==> config.mk <==
export PLATFORM = ihp-sg13g2
export DESIGN_NAME = axi2apb_mux_nslv_flat
export DESIGN_NICKNAME = d
export VERILOG_FILES = /design/src/rtl/axi2apb_pkg.sv /design/src/rtl/axi2apb_mux_nslv_if.sv /design/src/rtl/axi2apb_mux_wdog.sv /design/src/rtl/axi2apb_mux_nslv.sv /design/src/flat_wrapper.sv
export SDC_FILE = /design/constraint.sdc
export NUM_CORES = 1
export LEC_CHECK = 0
export ABC_AREA = 1
export BUFFER_PORTS_ARGS = -buffer_cell sg13g2_buf_2
export CORE_MARGIN = 22
export CORE_UTILIZATION = 53
export DETAILED_ROUTE_END_ITERATION = 16
export PLACE_DENSITY = 0.95
export SLEW_MARGIN = 15
export SYNTH_ARGS = -nofsm -noshare
export SYNTH_HDL_FRONTEND = slang
export SYNTH_SLANG_ARGS = --single-unit
==> constraint.sdc <==
create_clock -name clk -period 4.58 [get_ports clk]
set_input_delay 0.687 -clock clk [delete_from_list [all_inputs] [get_ports clk]]
set_output_delay 0.687 -clock clk [all_outputs]
set_load 0.02 [all_outputs]
==> src/rtl/axi2apb_pkg.sv <==
// Shared types and helpers for the AXI-to-APB read/response mux.
package axi2apb_pkg;

    typedef enum logic [1:0] {
        IDLE = 2'd0,
        BUSY = 2'd1,
        HOLD = 2'd2
    } state_t;

    // Index width wide enough for every slave plus the decode-error slot.
    function automatic int slv_bits(input int num_slv);
        return $clog2(num_slv + 1);
    endfunction

    // The decode-error index sits one past the last real slave.
    function automatic int dec_err_idx(input int num_slv);
        return num_slv;
    endfunction

endpackage

==> src/rtl/axi2apb_mux_nslv_if.sv <==
// Bridge-side and slave-side APB read/response signals of the N-slave mux.
// Handshake: psel opens a transfer and is held until the transfer is done; the
// completion cycle is psel & pready; prdata/pslverr are valid the cycle after.
interface axi2apb_mux_nslv_if #(
    parameter int NUM_SLV   = 8,
    parameter int ADDR_BITS = 24,
    parameter int DATA_W    = 32
);
    logic [ADDR_BITS-1:0]      cmd_addr;
    logic                      psel;
    logic [DATA_W-1:0]         prdata;
    logic                      pready;
    logic                      pslverr;
    logic [NUM_SLV-1:0]        psel_slv;
    logic [NUM_SLV-1:0]        pready_slv;
    logic [NUM_SLV-1:0]        pslverr_slv;
    logic [NUM_SLV*DATA_W-1:0] prdata_slv;
    logic                      err_dec;
    logic                      err_tout;

    modport master (
        output cmd_addr, psel, pready_slv, pslverr_slv, prdata_slv,
        input  prdata, pready, pslverr, psel_slv, err_dec, err_tout
    );

    modport slave (
        input  cmd_addr, psel, pready_slv, pslverr_slv, prdata_slv,
        output prdata, pready, pslverr, psel_slv, err_dec, err_tout
    );
endinterface

==> src/rtl/axi2apb_mux_wdog.sv <==
// Saturating pready watchdog counter; expire is high while the count sits at LIMIT-1.
module axi2apb_mux_wdog #(
    parameter int LIMIT = 256
) (
    input  logic clk,
    input  logic reset,
    input  logic clr,
    input  logic en,
    output logic expire
);
    localparam int CW = $clog2(LIMIT) + 1;
    localparam logic [CW-1:0] LAST = CW'(LIMIT - 1);

    logic [CW-1:0] cnt;

    always_ff @(posedge clk) begin
        if (!reset || clr) begin
            cnt <= '0;
        end else if (en && cnt != LAST) begin
            cnt <= cnt + CW'(1);
        end
    end

    assign expire = (cnt == LAST);
endmodule

==> src/rtl/axi2apb_mux_nslv.sv <==
// APB read/response mux for NUM_SLV slaves with address-map decode and transfer FSM.
// Optional pready watchdog is built when APB_MUX_TOUT_EN is defined.
module axi2apb_mux_nslv
    import axi2apb_pkg::*;
#(
    parameter int                          NUM_SLV   = 8,
    parameter int                          ADDR_BITS = 24,
    parameter int                          DEC_BITS  = 4,
    parameter int                          DATA_W    = 32,
    parameter logic [NUM_SLV*DEC_BITS-1:0] SLV_BASE  = 'h76543210,
    parameter int                          TOUT_CYC  = 256
) (
    input  logic                    clk,
    input  logic                    reset,
    axi2apb_mux_nslv_if.slave       bus,
    output state_t                  state_dbg
);
    localparam int IW = slv_bits(NUM_SLV);
    localparam logic [IW-1:0] DEC_ERR = IW'(dec_err_idx(NUM_SLV));

    state_t              state, state_nxt;
    logic [IW-1:0]       sel_q, dec_idx, idx_cur;
    logic                dec_err, slv_ready, slv_err, tout_fire, complete;
    logic [DATA_W-1:0]   slv_data, prdata_pre;
    logic                pslverr_pre;
    logic [DEC_BITS-1:0] addr_top;
    logic                unused_addr;

    assign addr_top    = bus.cmd_addr[ADDR_BITS-1 -: DEC_BITS];
    assign unused_addr = ^bus.cmd_addr[ADDR_BITS-DEC_BITS-1:0];

    // Scan downwards so the lowest matching slave index wins.
    always_comb begin
        dec_idx = DEC_ERR;
        for (int i = NUM_SLV - 1; i >= 0; i--) begin
            if (SLV_BASE[i*DEC_BITS +: DEC_BITS] == addr_top) dec_idx = IW'(i);
        end
    end

    assign idx_cur = (state == IDLE) ? dec_idx : sel_q;
    assign dec_err = (idx_cur == DEC_ERR);

    always_comb begin
        slv_ready = 1'b0;
        slv_err   = 1'b0;
        slv_data  = '0;
        for (int i = 0; i < NUM_SLV; i++) begin
            if (idx_cur == IW'(i)) begin
                slv_ready = bus.pready_slv[i];
                slv_err   = bus.pslverr_slv[i];
                slv_data  = bus.prdata_slv[i*DATA_W +: DATA_W];
            end
        end
    end

`ifdef APB_MUX_TOUT_EN
    logic wd_expire;

    axi2apb_mux_wdog #(.LIMIT(TOUT_CYC)) u_wdog (
        .clk    (clk),
        .reset  (reset),
        .clr    (state != BUSY || !bus.psel),
        .en     (state == BUSY && !slv_ready),
        .expire (wd_expire)
    );

    // A slave answering in the expiry cycle wins over the watchdog.
    assign tout_fire = (state == BUSY) && wd_expire && !slv_ready && !dec_err;
`else
    assign tout_fire = 1'b0;
`endif

    assign bus.pready  = (state == HOLD) || dec_err || slv_ready || tout_fire;
    assign pslverr_pre = dec_err || tout_fire || slv_err;
    assign prdata_pre  = (dec_err || tout_fire) ? '0 : slv_data;
    assign complete    = bus.psel && bus.pready && (state != HOLD);

    always_comb begin
        bus.psel_slv = '0;
        for (int i = 0; i < NUM_SLV; i++) begin
            bus.psel_slv[i] = reset && bus.psel && (state != HOLD) && (idx_cur == IW'(i));
        end
    end

    assign bus.err_dec  = reset && complete && dec_err;
    assign bus.err_tout = reset && complete && tout_fire;
    assign state_dbg    = state;

    always_ff @(posedge clk) begin
        if (!reset) begin
            state <= IDLE;
            sel_q <= '0;
        end else begin
            state <= state_nxt;
            if (state == IDLE && bus.psel) sel_q <= dec_idx;
        end
    end

    always_comb begin
        state_nxt = state;
        case (state)
            IDLE:    if (bus.psel) state_nxt = BUSY;
            BUSY:    if (bus.pready) state_nxt = HOLD;
            HOLD:    state_nxt = HOLD;
            default: state_nxt = IDLE;
        endcase
        if (!bus.psel) state_nxt = IDLE;
    end

    always_ff @(posedge clk) begin
        if (!reset || !bus.psel) begin
            bus.prdata  <= '0;
            bus.pslverr <= 1'b0;
        end else if (complete) begin
            bus.prdata  <= prdata_pre;
            bus.pslverr <= pslverr_pre;
        end
    end
endmodule

==> src/flat_wrapper.sv <==
// flat-port wrapper written by rule: the top's interface ports become plain ports
module axi2apb_mux_nslv_flat import axi2apb_pkg::*;
#(
    parameter int                          NUM_SLV   = 8,
    parameter int                          ADDR_BITS = 24,
    parameter int                          DEC_BITS  = 4,
    parameter int                          DATA_W    = 32,
    parameter logic [NUM_SLV*DEC_BITS-1:0] SLV_BASE  = 'h76543210,
    parameter int                          TOUT_CYC  = 256
)
  (clk, reset, state_dbg, bus_cmd_addr, bus_psel, bus_pready_slv, bus_pslverr_slv, bus_prdata_slv, bus_prdata, bus_pready, bus_pslverr, bus_psel_slv, bus_err_dec, bus_err_tout);
  axi2apb_mux_nslv_if #(.NUM_SLV(NUM_SLV), .ADDR_BITS(ADDR_BITS), .DATA_W(DATA_W)) bus_i ();
  input  logic clk;
  input  logic reset;
  output state_t state_dbg;
  input wire logic [$bits(bus_i.cmd_addr)-1:0] bus_cmd_addr;
  input wire logic [$bits(bus_i.psel)-1:0] bus_psel;
  input wire logic [$bits(bus_i.pready_slv)-1:0] bus_pready_slv;
  input wire logic [$bits(bus_i.pslverr_slv)-1:0] bus_pslverr_slv;
  input wire logic [$bits(bus_i.prdata_slv)-1:0] bus_prdata_slv;
  output wire logic [$bits(bus_i.prdata)-1:0] bus_prdata;
  output wire logic [$bits(bus_i.pready)-1:0] bus_pready;
  output wire logic [$bits(bus_i.pslverr)-1:0] bus_pslverr;
  output wire logic [$bits(bus_i.psel_slv)-1:0] bus_psel_slv;
  output wire logic [$bits(bus_i.err_dec)-1:0] bus_err_dec;
  output wire logic [$bits(bus_i.err_tout)-1:0] bus_err_tout;
  assign bus_i.cmd_addr = bus_cmd_addr;
  assign bus_i.psel = bus_psel;
  assign bus_i.pready_slv = bus_pready_slv;
  assign bus_i.pslverr_slv = bus_pslverr_slv;
  assign bus_i.prdata_slv = bus_prdata_slv;
  assign bus_prdata = bus_i.prdata;
  assign bus_pready = bus_i.pready;
  assign bus_pslverr = bus_i.pslverr;
  assign bus_psel_slv = bus_i.psel_slv;
  assign bus_err_dec = bus_i.err_dec;
  assign bus_err_tout = bus_i.err_tout;
  axi2apb_mux_nslv #(.NUM_SLV(NUM_SLV), .ADDR_BITS(ADDR_BITS), .DEC_BITS(DEC_BITS), .DATA_W(DATA_W), .SLV_BASE(SLV_BASE), .TOUT_CYC(TOUT_CYC)) u_core (.clk(clk), .reset(reset), .bus(bus_i), .state_dbg(state_dbg));
endmodule
======== Yosys cells after proc, flatten, opt, wreduce, memory -nomap -nowiden ========
Index checks and enable logic that the tools add are counted.
W data, S select, Z words.
word-level totals
  input port bits ......................... 299
  word-level logic and storage cells ...... 84
  register bits ........................... 39
cells by class
  eq/ne operators ......................... 19
  reductions and logical operators ........ 25
  muxes and demuxes ....................... 36
operators with widths
  kind                  number
  $mux W32              9
  $mux W4               9
  $eq A3 B4 Y1 const A  4
  $eq A4 B3 Y1 const B  4
  $mux W1               16
  $logic_and A1 B1 Y1   15
  $eq A2 B4 Y1 const A  2
  $eq A4 B2 Y1 const B  2
  $logic_not A4 Y1      2
  $pmux W2 S3           1
  $eq A1 B4 Y1 const A  1
  $eq A4 B1 Y1 const B  1
  $eq A4 B4 Y1 const B  1
  $logic_or A1 B1 Y1    4
  $eq A2 B1 Y1 const B  1
  $eq A2 B2 Y1 const B  1
  $logic_not A1 Y1      2
  $logic_not A2 Y1      1
  $mux W2               1
  $ne A2 B1 Y1 const B  1
  $ne A2 B2 Y1 const B  1
  $reduce_and A2 Y1     1

======== Depth between registers and ports, before layout ========
Gate-level depths: netlist of run 1.
  depth in word-level cells ............... 24
  gate-level depth with buffers ........... 18
  depth with buffers taken out ............ 13

======== Worst setup path before layout of run 1 ========
No wires, ideal clock.
  kind .................................... input -> output
  start ................................... input port bus_cmd_addr[23]
  end ..................................... output port bus_pready
  path slack .............................. 2264 ps
  buffers on the path ..................... 4
  required time ........................... 3893 ps
  stages .................................. 13
  arrival ................................. 1629 ps
  cell sequence ........................... buf_2 inv_2 nand2_1 nand2_1 nand2_2 nand2_1 buf_2 nand2b_1 nor2b_1 nor2_1 nand3_1 buf_8 buf_2
on the way
  cells in the longest elaborated chain, start to end .. 20
  elaborated cells on any way between the ends .. 36
  those cells by class .................... eq/ne (15); mux (17); reduce/logical (4)
ends and longest elaborated chain
  what                  line                    text
  from (decl)           flat_wrapper.sv:16      input wire logic [$bits(bus_i.cmd_addr)-1:0] bus_cmd_addr;
  $eq A3 B4 Y1          axi2apb_mux_nslv.sv:36  if (SLV_BASE[i*DEC_BITS +: DEC_BITS] == addr_top) dec_idx = IW'(i);
  $mux W4 (7 in a row)  axi2apb_mux_nslv.sv:36
  $mux W4 *             axi2apb_mux_nslv.sv:36
  $mux W4 *             axi2apb_mux_nslv.sv:40  assign idx_cur = (state == IDLE) ? dec_idx : sel_q;
  $logic_not A4 Y1      axi2apb_mux_nslv.sv:48  if (idx_cur == IW'(i)) begin
  $mux W1 (8 in a row)  axi2apb_mux_nslv.sv:48
  $logic_or A1 B1 Y1 *  axi2apb_mux_nslv.sv:73  assign bus.pready = (state == HOLD) || dec_err || slv_ready || tout_fire;
  to (decl)             flat_wrapper.sv:22      output wire logic [$bits(bus_i.pready)-1:0] bus_pready;
Mark *: on every way between the ends. The rest lies on a longest branch, timed or not.

======== Worst setup path in the final report of run 1 ========
  start ................................... input port bus_cmd_addr[23]
  end ..................................... register u_core.bus.prdata[29] (netlist name)
on the way
  cells in the longest elaborated chain, start to end .. 22
  elaborated cells on any way between the ends .. 47
  those cells by class .................... eq/ne (15); mux (26); reduce/logical (6)
ends and longest elaborated chain
  what                              line                    text
  $eq A3 B4 Y1                      axi2apb_mux_nslv.sv:36
  $mux W4 (7 in a row)              axi2apb_mux_nslv.sv:36
  $mux W4 *                         axi2apb_mux_nslv.sv:36
  $mux W4 *                         axi2apb_mux_nslv.sv:40
  $logic_not A4 Y1                  axi2apb_mux_nslv.sv:48
  $mux W1 (8 in a row)              axi2apb_mux_nslv.sv:48
  $logic_or A1 B1 Y1                axi2apb_mux_nslv.sv:73
  $logic_and A1 B1 Y1 (2 in a row)  axi2apb_mux_nslv.sv:76  assign complete = bus.psel && bus.pready && (state != HOLD);
Marks and branches as above.
A chain may end at the register's enable or synchronous reset.

==> metrics.md, run 1 <==
| Metric | Value |
|---|---|
| Most frequent cells in the layout | buf_2, inv_1, nor3_1 |
| Root buffer cell | buf_4 |
| First-pass GRT wire length | 51200 um |
| Max Clk Rate | ~340 MHz |
| Setup-failing EPs final | 0 |
| Count of warnings emitted by yosys | 1 |
| Die footprint | roughly 0.033 mm2 |
| Initial antenna violation count | 0 |
| Post-synth top area share | a little over a fifth |
| Fin Setup TNS | 0 ns |
| Port Buffers | between 300 and 400 |
| Crit-path slowest cell | nand3_1 |
| DP Area | between 0.01 and 0.015 mm2 |
| GRT Total Usage | 13.9% |
| Area contributors post-synth | nor3_1, dfrbpq_1, inv_1 |
| Routability Congestion | around 0.66 |
| Row Count | 36 |
| Starting density of the core | 53.6% |
| Fin area | roughly 0.013 mm2 |
| Slew margin rel. | between 80% and 90% |
| Clock buffer depth | 2 |
| Final worst path period need | about 3 ns |
| Sequential share of the synthesized area | 19.1% |
| Maximum vdd drop | around 0.0022 V |
| P_leak | 405 nW |
| Hold/Removal Path Class | reg2reg |
| Via count | around 7700 |
| Top delay family on crit path | simple AND/OR/NAND/NOR gates |
| Post-Route WL | ~35000 um |
| Hold_buf cts | 0 |
| Grt ovf | 0 |
| Worst setup SP type | primary input |
| Pins over their slew limit | 0 |
| Critical Path End Type | register |
| Netlist cell types | 23 |
| Area growth syn-to-layout | 33.1% |
| Core footprint | 0.0186 mm2 |
| Nets@finish | about 1700 |
| Die Y | about 180 um |
| DP Wirelength | 30800 um |
| Data arrival time of the worst path | ~3.1 ns |
| H-tree depth | 3 |
| CP max stage delay | 0.30 ns |
| Max_cap viols | 0 |
| Syn Area/Cell | 9.57 um2 |
| Layout Utilization | 71.4% |
| CP most frequent cell | nand2_1 |
| Leading area contributor after synthesis | nor3_1 |
| Syn Inst Count | between 1000 and 1500 |
| Most common cell after layout, fill and taps aside | buf_2 |
| Worst-Skew Late Latency | 0.22 ns |
| Die width | between 150 and 200 um |
| Worst-case clock skew | approximately 0.0025 ns |
| N_taps | 0 |
| N_diodes | 0 |
| Slew of the pin with the lowest slew margin | between 0.3 and 0.4 ns |
| Fillers | between 900 and 1000 |
| Tot Pwr | 0.00111 W |
| Num CTS Buffers | 9 |
| DRT antenna net count | 0 |
| Status | finished clean |
| Crit path buf inv count | 6 |
| Final hold violation count | 0 |
| Clock Pin Slew Worst Setup and Hold Paths | ~0.040 ns |
| Worst setup margin | approximately 1.6 ns |
| Vias in the first global route | ~7400 |
| Postcts setup bufs | 0 |
| DRC viols | 0 |
| PD cells | around 83 mW/mm2 |
| Post-synthesis cell area | about 0.010 mm2 |
| DRT Pass-1 Iters | 5 |
| Critical path type | in2reg |
| Number of synthesized register bits | 39 |
| Pre-CTS setup slack | approximately 1.5 ns |
| First DRT Iteration DRCs | about 660 |
| Share of layout cells above drive strength 1 | 27.7% |
| Vias per inst | ~5.3 |
| CTS resizes | 0 |
| Crit-path cells | buf_2 -> inv_2 -> nand2_1 -> nand2_1 -> nand2_1 -> nand2_2 -> buf_1 -> nor2_2 -> nand2_1 -> nand2_1 -> nor2_1 -> nand3_1 -> buf_1 -> nand2_2 -> buf_1 -> buf_1 -> nand2b_2 -> nor2b_2 |
| RSZ-0062 raised after global routing | false |
| Final Cycle Share | 64.5% |
| Crit-path max FO | 8 |
| Num ports | ~350 |
| Required @ worst endpoint | between 4 and 5 ns |
| TritonCTS clock tree | done |
| Max-fanout violation count | 0 |
| DR WL/cell | ~24 um |
| CTS Sinks | 39 |
| Largest net degree at the start of global routing | 9 |
==> kinds of logic (layout without fill, tap and decap cells) <==
group / after synthesis / in the layout / share of synthesized area (%)
other: 2 / 40 / 0.145
AO/OA/AOI/OAI: 42 / 42 / 3.82
flip-flops: 39 / 39 / 19.1
buffers and inverters: 315 / 674 / 20.7
AND/OR/NAND/NOR: 646 / 646 / 56.2
==> routing by layer <==
| layer | share of wire, % | global-route usage (%) | wire (um) | up-vias |
|---|---|---|---|---|
| Metal1 | - | - | - | 3944 |
| Metal2 | 47 | 34.0 | 16300 | 3296 |
| Metal3 | 46 | 22.6 | 16200 | 446 |
| Metal4 | 7.0 | 0.355 | 2430 | 10 |
| Metal5 | 0.20 | 0 | 71 | - |
==> final cells by class <==
class | count | area, um2 | area share (%)
Clock buffer | 9 | 131 | 0.983
Sequential cell | 39 | 1910 | 14.4
Multi-Input combinational cell | 688 | 5990 | 45.1
Tie cell | 40 | 290 | 2.18
Timing Repair Buffer | 419 | 3630 | 27.3
Clock inverter | 1 | 5.44 | 0.0410
Inverter | 245 | 1340 | 10.1
==> cell usage after synthesis, drive strengths merged <==
| cell | instances |
|---|---|
| inv | 245 |
| nor3 | 239 |
| nor2 | 159 |
| nand2 | 139 |
| buf | 70 |
| dfrbpq | 39 |
| a21oi | 37 |
| nor2b | 37 |
| nand3 | 36 |
| nand2b | 35 |
| o21ai | 5 |
| nand4 | 1 |
| tiehi | 1 |
| tielo | 1 |
==> registers in the layout (all words and copies together) (netlist names) <==
signal,cells
u_core.bus.prdata,32
u_core.sel_q,4
u_core.state_dbg,2
u_core.bus.pslverr,1
==> where the power goes <==
part,internal [W],switching [W],total (W)
registers,0.000486,0.00000687,0.000493
logic,0.000198,0.000270,0.000468
clock network,0.0000727,0.0000752,0.000148
==> worst register-to-register path, stage by stage, from the launching register on <==
cell	delay, ns
dfrbpq_1	0.22
nor2_2	0.08
buf_1	0.16
nor2b_1	0.08
inv_1	0.05
nand2_2	0.06
nand2_2	0.08
buf_1	0.21
buf_1	0.22
nor2_1	0.06
nand2_1	0.04
nand2_1	0.04
nor2b_1	0.06
nand3_1	0.31
buf_1	0.22
nand2_2	0.14
buf_1	0.21
buf_1	0.27
nand2b_2	0.09
nor2b_2	0.09
==> stage by stage <==
stage,hold WS (ns),std cells
floorplan,0.265,1082
global placement,0.284,1431
detailed placement,0.304,1431
CTS,0.316,1441
global route,0.331,1441
finish,0.313,1441
==> final timing paths <==
| check | from | end | slack [ns] | cells past startpoint |
|---|---|---|---|---|
| hold reg to reg | u_core.sel_q[3] | u_core.sel_q[3] | 0.31 | 2 |
| hold / removal | u_core.sel_q[3] | u_core.sel_q[3] | 0.31 | 2 |
| setup / recovery | bus_cmd_addr[23] | u_core.bus.prdata[29] | 1.63 | 18 |
| setup reg to reg | u_core.state_dbg[1] | u_core.bus.prdata[29] | 1.77 | 19 |
Note: power is estimated with default switching activity, not from simulation.
==> inputs of run 2 (changes only) <==
Settings changed: CORE_UTILIZATION 53 to 44, PLACE_DENSITY 0.95 to 0.9.
Clock period 4.58 ns to 2.7 ns, I/O delays scaled along.
==> metrics.md, run 2 (same netlist as run 1, synthesis figures left out) <==
| Metric | Value |
|---|---|
| Routability Congestion | about 0.65 |
| First DRT Iteration DRCs | just over 500 |
| Vias in the first global route | around 7500 |
| DP Wirelength | about 32000 um |
| Cells after DPL | around 1400 |
| CTS resizes | 0 |
| Via count | 7583 |
| Setup-failing EPs final | 0 |
| Required @ worst endpoint | 2.30 ns |
| Max-fanout violation count | 0 |
| Num CTS Buffers | 9 |
| Slew of the pin with the lowest slew margin | between 0.2 and 0.3 ns |
| Nets@finish | around 1700 |
| Final hold violation count | 0 |
| Most flop-heavy register | u_core.bus.prdata |
| Max Clk Rate | between 400 and 500 MHz |
| Pins over their slew limit | 0 |
| GRT Total Usage | 12.4% |
| TritonCTS clock tree | done |
| Clock buffer depth | 2 |
| DR WL Metal4 | 2230 um |
| Hold/Removal Path Class | reg2reg |
| Slew margin rel. | 89.5% |
| Final worst path period need | ~2.2 ns |
| Clock Pin Slew Worst Setup and Hold Paths | approximately 0.03 ns |
| Area growth syn-to-layout | 34.5% |
| Critical Path End Type | output port |
| Largest net degree at the start of global routing | 9 |
| PD cells | about 150 mW/mm2 |
| DR WL/cell | ~25 um |
| Fillers | around 1300 |
| Metal3 WL | approximately 17000 um |
| N_taps | 0 |
| Core footprint | 0.0221 mm2 |
| H-tree depth | 3 |
| Hold_buf cts | 0 |
| Worst-Skew Late Latency | about 0.17 ns |
| Fin Setup TNS | 0 ns |
| Row Count | 39 |
| Post-Route WL | around 36000 um |
| Starting density of the core | between 40 and 50% |
| Most common cell after layout, fill and taps aside | buf_2 |
| Postcts setup bufs | 0 |
| Die Y | approximately 200 um |
| Die footprint | 0.0379 mm2 |
| Worst-case clock skew | 0.00270 ns |
| Port Buffers | roughly 320 |
| First-pass GRT wire length | approximately 53000 um |
| DRT Pass-1 Iters | 5 |
| Crit-path max FO | 8 |
| Storage cell area | approximately 0.0019 mm2 |
| Root buffer cell | buf_8 |
| Max_cap viols | 0 |
| RSZ-0062 raised after global routing | false |
| Maximum vdd drop | approximately 0.0032 V |
| Routed Metal2 length | around 17000 um |
| CTS Sinks | 39 |
| Multi-input combinational cell area | ~0.0060 mm2 |
| Share of layout cells above drive strength 1 | between 20 and 30% |
| Initial antenna violation count | 0 |
| Most frequent cells in the layout | buf_2, inv_1, nor3_1 |
| Status | finished clean |
| P_leak | a little over 600 nW |
| Data arrival time of the worst path | 1.83 ns |
| Critical path type | reg2out |
| Grt ovf | 0 |
| Final Cycle Share | between 80% and 90% |
| N_diodes | 0 |
| DRT antenna net count | 0 |
| DRC viols | 0 |
| Num ports | 345 |
| Worst setup SP type | register |
| Die width | around 190 um |
| Non-Filler Instances | approximately 1400 |
| Vias per inst | about 5.2 |
| Max reg flops | 32 |
==> run 2: worst paths after layout <==
| check | slack [ns] | startpoint | depth (start not counted) | end |
|---|---|---|---|---|
| hold reg to reg | 0.29 | u_core.sel_q[3] | 2 | u_core.sel_q[3] |
| hold / removal | 0.29 | u_core.sel_q[3] | 2 | u_core.sel_q[3] |
| setup reg to reg | 0.59 | u_core.state_dbg[1] | 16 | u_core.bus.prdata[9] |
| setup / recovery | 0.47 | u_core.state_dbg[1] | 12 | bus_pready |
==> run 2: area by class of cell <==
| class | instances | area share [%] |
|---|---|---|
| multi-input combinational | 688 | 44.6 |
| timing repair buffer | 427 | 27.4 |
| sequential | 39 | 14.2 |
| inverter | 245 | 9.96 |
| tie | 40 | 2.16 |
| clock buffer | 9 | 1.58 |
| clock inverter | 1 | 0.0405 |
==> run 2: where the power goes <==
part           internal (W)  total (W)  switching (W)
combinational      0.000339   0.000795       0.000455
sequential         0.000828   0.000841      0.0000130
clock              0.000246   0.000397       0.000151
==> run 2: routing by layer <==
layer	part of all wire (%)	track usage [%]	vias up
Metal2	47	28.9	3275
Metal3	47	20.5	336
Metal5	0.12	0	-
Metal1	-	-	3966
Metal4	6.2	1.09	6
==> run 2: metrics by stage <==
step | area [um2] | utilization, % | hold slack, ns | total power, W | worst slack, ns
after detailed placement | 13200 | 59.7 | 0.288 | 0.00163 | 0.452
after floorplan | 10300 | - | 0.265 | 0.00136 | 0.948
after global routing | 13400 | 60.6 | 0.322 | 0.00214 | 0.334
final | 13400 | 60.6 | 0.292 | 0.00203 | 0.468
after global placement | 13200 | 59.7 | 0.279 | 0.00162 | 0.509
after CTS | 13400 | 60.6 | 0.297 | 0.00203 | 0.493
==> run 2: worst max-delay path, cell delays in order (launching register included) <==
cell      delay [ns]
dfrbpq_1        0.22
nor2_2          0.08
buf_1           0.16
nand2_1         0.10
nand2_2         0.07
nand2_2         0.16
nor2_2          0.25
nand2_1         0.09
nand2_1         0.06
nor2_1          0.04
nand3_1         0.08
buf_1           0.20
buf_2           0.16
==> inputs of run 3 (changes only) <==
Settings changed: CORE_UTILIZATION 44 to 49, PLACE_DENSITY 0.9 to 0.95.
Clock period 2.7 ns to 2.2 ns, I/O delays scaled along.
==> metrics.md, run 3 (same netlist as run 1, synthesis figures left out) <==
| Metric | Value |
|---|---|
| Status | finished clean |
| H-tree depth | 3 |
| Fin Setup TNS | 0 ns |
| RSZ-0062 raised after global routing | false |
| Via count | ~8000 |
| Num CTS Buffers | 9 |
| Hold_buf cts | 0 |
| Worst R2R Setup Slack | 0.21 ns |
| Worst setup SP type | register |
| Port Buffers | between 300 and 400 |
| Pins over their slew limit | 0 |
| GR Util Metal3 | between 20% and 30% |
| Setup-failing EPs final | 0 |
| Metal3 WL | 16700 um |
| Die Y | roughly 190 um |
| Num ports | approximately 350 |
| Max-fanout violation count | 0 |
| Slew margin rel. | between 80% and 90% |
| Critical path type | reg2out |
| Final Cycle Share | approximately 91% |
| Max_cap viols | 0 |
| Routability Congestion | 0.661 |
| Layout Utilization | between 60% and 70% |
| Vias in the first global route | ~7500 |
| Die footprint | ~0.035 mm2 |
| Critical Path End Type | output port |
| Most frequent cells in the layout | buf_2, inv_1, nor3_1 |
| Required @ worst endpoint | 1.87 ns |
| Grt ovf | 0 |
| Worst-case clock skew | 0.00171 ns |
| Origin of the critical flop-to-flop path | u_core.state_dbg[1] |
| Fillers | approximately 1100 |
| Starting density of the core | between 50% and 60% |
| Initial antenna violation count | 0 |
| Metal2 track demand over resource | 32.7% |
| First DRT Iteration DRCs | 671 |
| Nets@finish | about 1800 |
| Clock buffer depth | 2 |
| Hold_ws | 0.302 ns |
| GRT Total Usage | 13.6% |
| Final hold violation count | 0 |
| DRT Pass-1 Iters | 5 |
| DRT antenna net count | 0 |
| Vias per inst | 5.37 |
| N_taps | 0 |
| Worst reg2reg path depth | 14 |
| HP Start | u_core.sel_q[3] |
| Max reg flops | 32 |
| Post-Route WL | around 36000 um |
| N_diodes | 0 |
| Hold/Removal Path Class | reg2reg |
| Slew of the pin with the lowest slew margin | roughly 0.42 ns |
| Maximum vdd drop | 0.00822 V |
| Hold Path End | u_core.sel_q[3] |
| Crit-path max FO | 8 |
| Worst-Skew Late Latency | ~0.17 ns |
| Most common cell after layout, fill and taps aside | buf_2 |
| P_leak | 481 nW |
| CTS Sinks | 39 |
| Core footprint | between 0.015 and 0.02 mm2 |
| Root buffer cell | buf_8 |
| PD cells | 186 mW/mm2 |
| Die width | ~190 um |
| DP Area | about 0.013 mm2 |
| Grt Metal4 use | 0.815% |
| Worst R2R End | u_core.bus.prdata[13] |
| Area growth syn-to-layout | 35.3% |
| TritonCTS clock tree | done |
| DR WL Metal4 | around 2300 um |
| Routed Metal2 length | approximately 17000 um |
| First-pass GRT wire length | 51900 um |
| GR peak layer | Metal2 |
| Largest net degree at the start of global routing | 9 |
| Clock Pin Slew Worst Setup and Hold Paths | 0.03 ns |
| Final worst path period need | approximately 2.0 ns |
| DRC viols | 0 |
| DR WL/cell | about 25 um |
| DP Wirelength | between 30000 and 40000 um |
| Row Count | 37 |
| Max Clk Rate | roughly 500 MHz |
| Data arrival time of the worst path | roughly 1.7 ns |
| Hold depth | 2 |
| Fin area | about 0.014 mm2 |
| Tot Pwr | 0.00252 W |
| Most flop-heavy register | u_core.bus.prdata |
| Share of layout cells above drive strength 1 | ~28% |
run 3: changes by cell type in the layout (fill, tap and decap cells not counted), sizes merged:
cell | before | now
buf | 436 | 444
run 3: worst max-delay path by stage:
| stage | slack, ns | endpoint | startpoint |
|---|---|---|---|
| global route | 0.01 | u_core.bus.prdata[3] | u_core.state_dbg[1] |
| CTS | 0.07 | bus_pready | u_core.state_dbg[1] |
| detailed placement | 0.18 | u_core.bus.prdata[3] | bus_cmd_addr[23] |
| global placement | 0.26 | u_core.bus.prdata[1] | bus_cmd_addr[23] |
| floorplan | 0.60 | bus_pready | bus_cmd_addr[23] |
| finish | 0.20 | bus_pready | u_core.state_dbg[1] |
run 3: timing repair:
item / CTS / global route
gates resized for setup: 0 / 2
endpoints found under the setup margin: 0 / 10
setup buffers: 0 / 3
run 3: layout make-up:
cell class	instances	area, um2	area share, %
flip-flops and latches	39	1910	14.1
clock inverters	1	5.44	0.0403
tie cells	40	290	2.15
repair buffers	435	3760	27.8
multi-input cells	688	5990	44.4
clock buffers	9	212	1.57
inverters	245	1340	9.90
run 3: metal layers:
metal   part of all wire, %  vias to the layer above
Metal1                    -                     3973
Metal2                   47                     3446
Metal5                 0.13                        -
Metal3                   46                      398
Metal4                  6.5                       10
run 3: critical path: stages (launching register included):
cell and delay, ns:
dfrbpq_1 0.23, nor2_2 0.06, buf_1 0.15, nand2_1 0.08, nand2_2 0.08, nand2_2 0.10
buf_2 0.16, nor2_2 0.06, nand2_2 0.03, nand2_1 0.05, nor2_1 0.07, nand3_1 0.14
buf_2 0.17, buf_2 0.12
run 3: stage by stage:
| stage | instances | worst slack, ns |
|---|---|---|
| 6_report | 1457 | 0.202 |
| 5_1_grt | 1457 | 0.0140 |
| 4_1_cts | 1454 | 0.0716 |
| 3_5_place_dp | 1444 | 0.183 |
| 3_3_place_gp | 1444 | 0.261 |
| 2_1_floorplan | 1082 | 0.598 |
run 3: power breakdown:
part	switching [W]	internal, W
logic	0.000570	0.000428
registers	0.0000153	0.00102
clock network	0.000187	0.000301
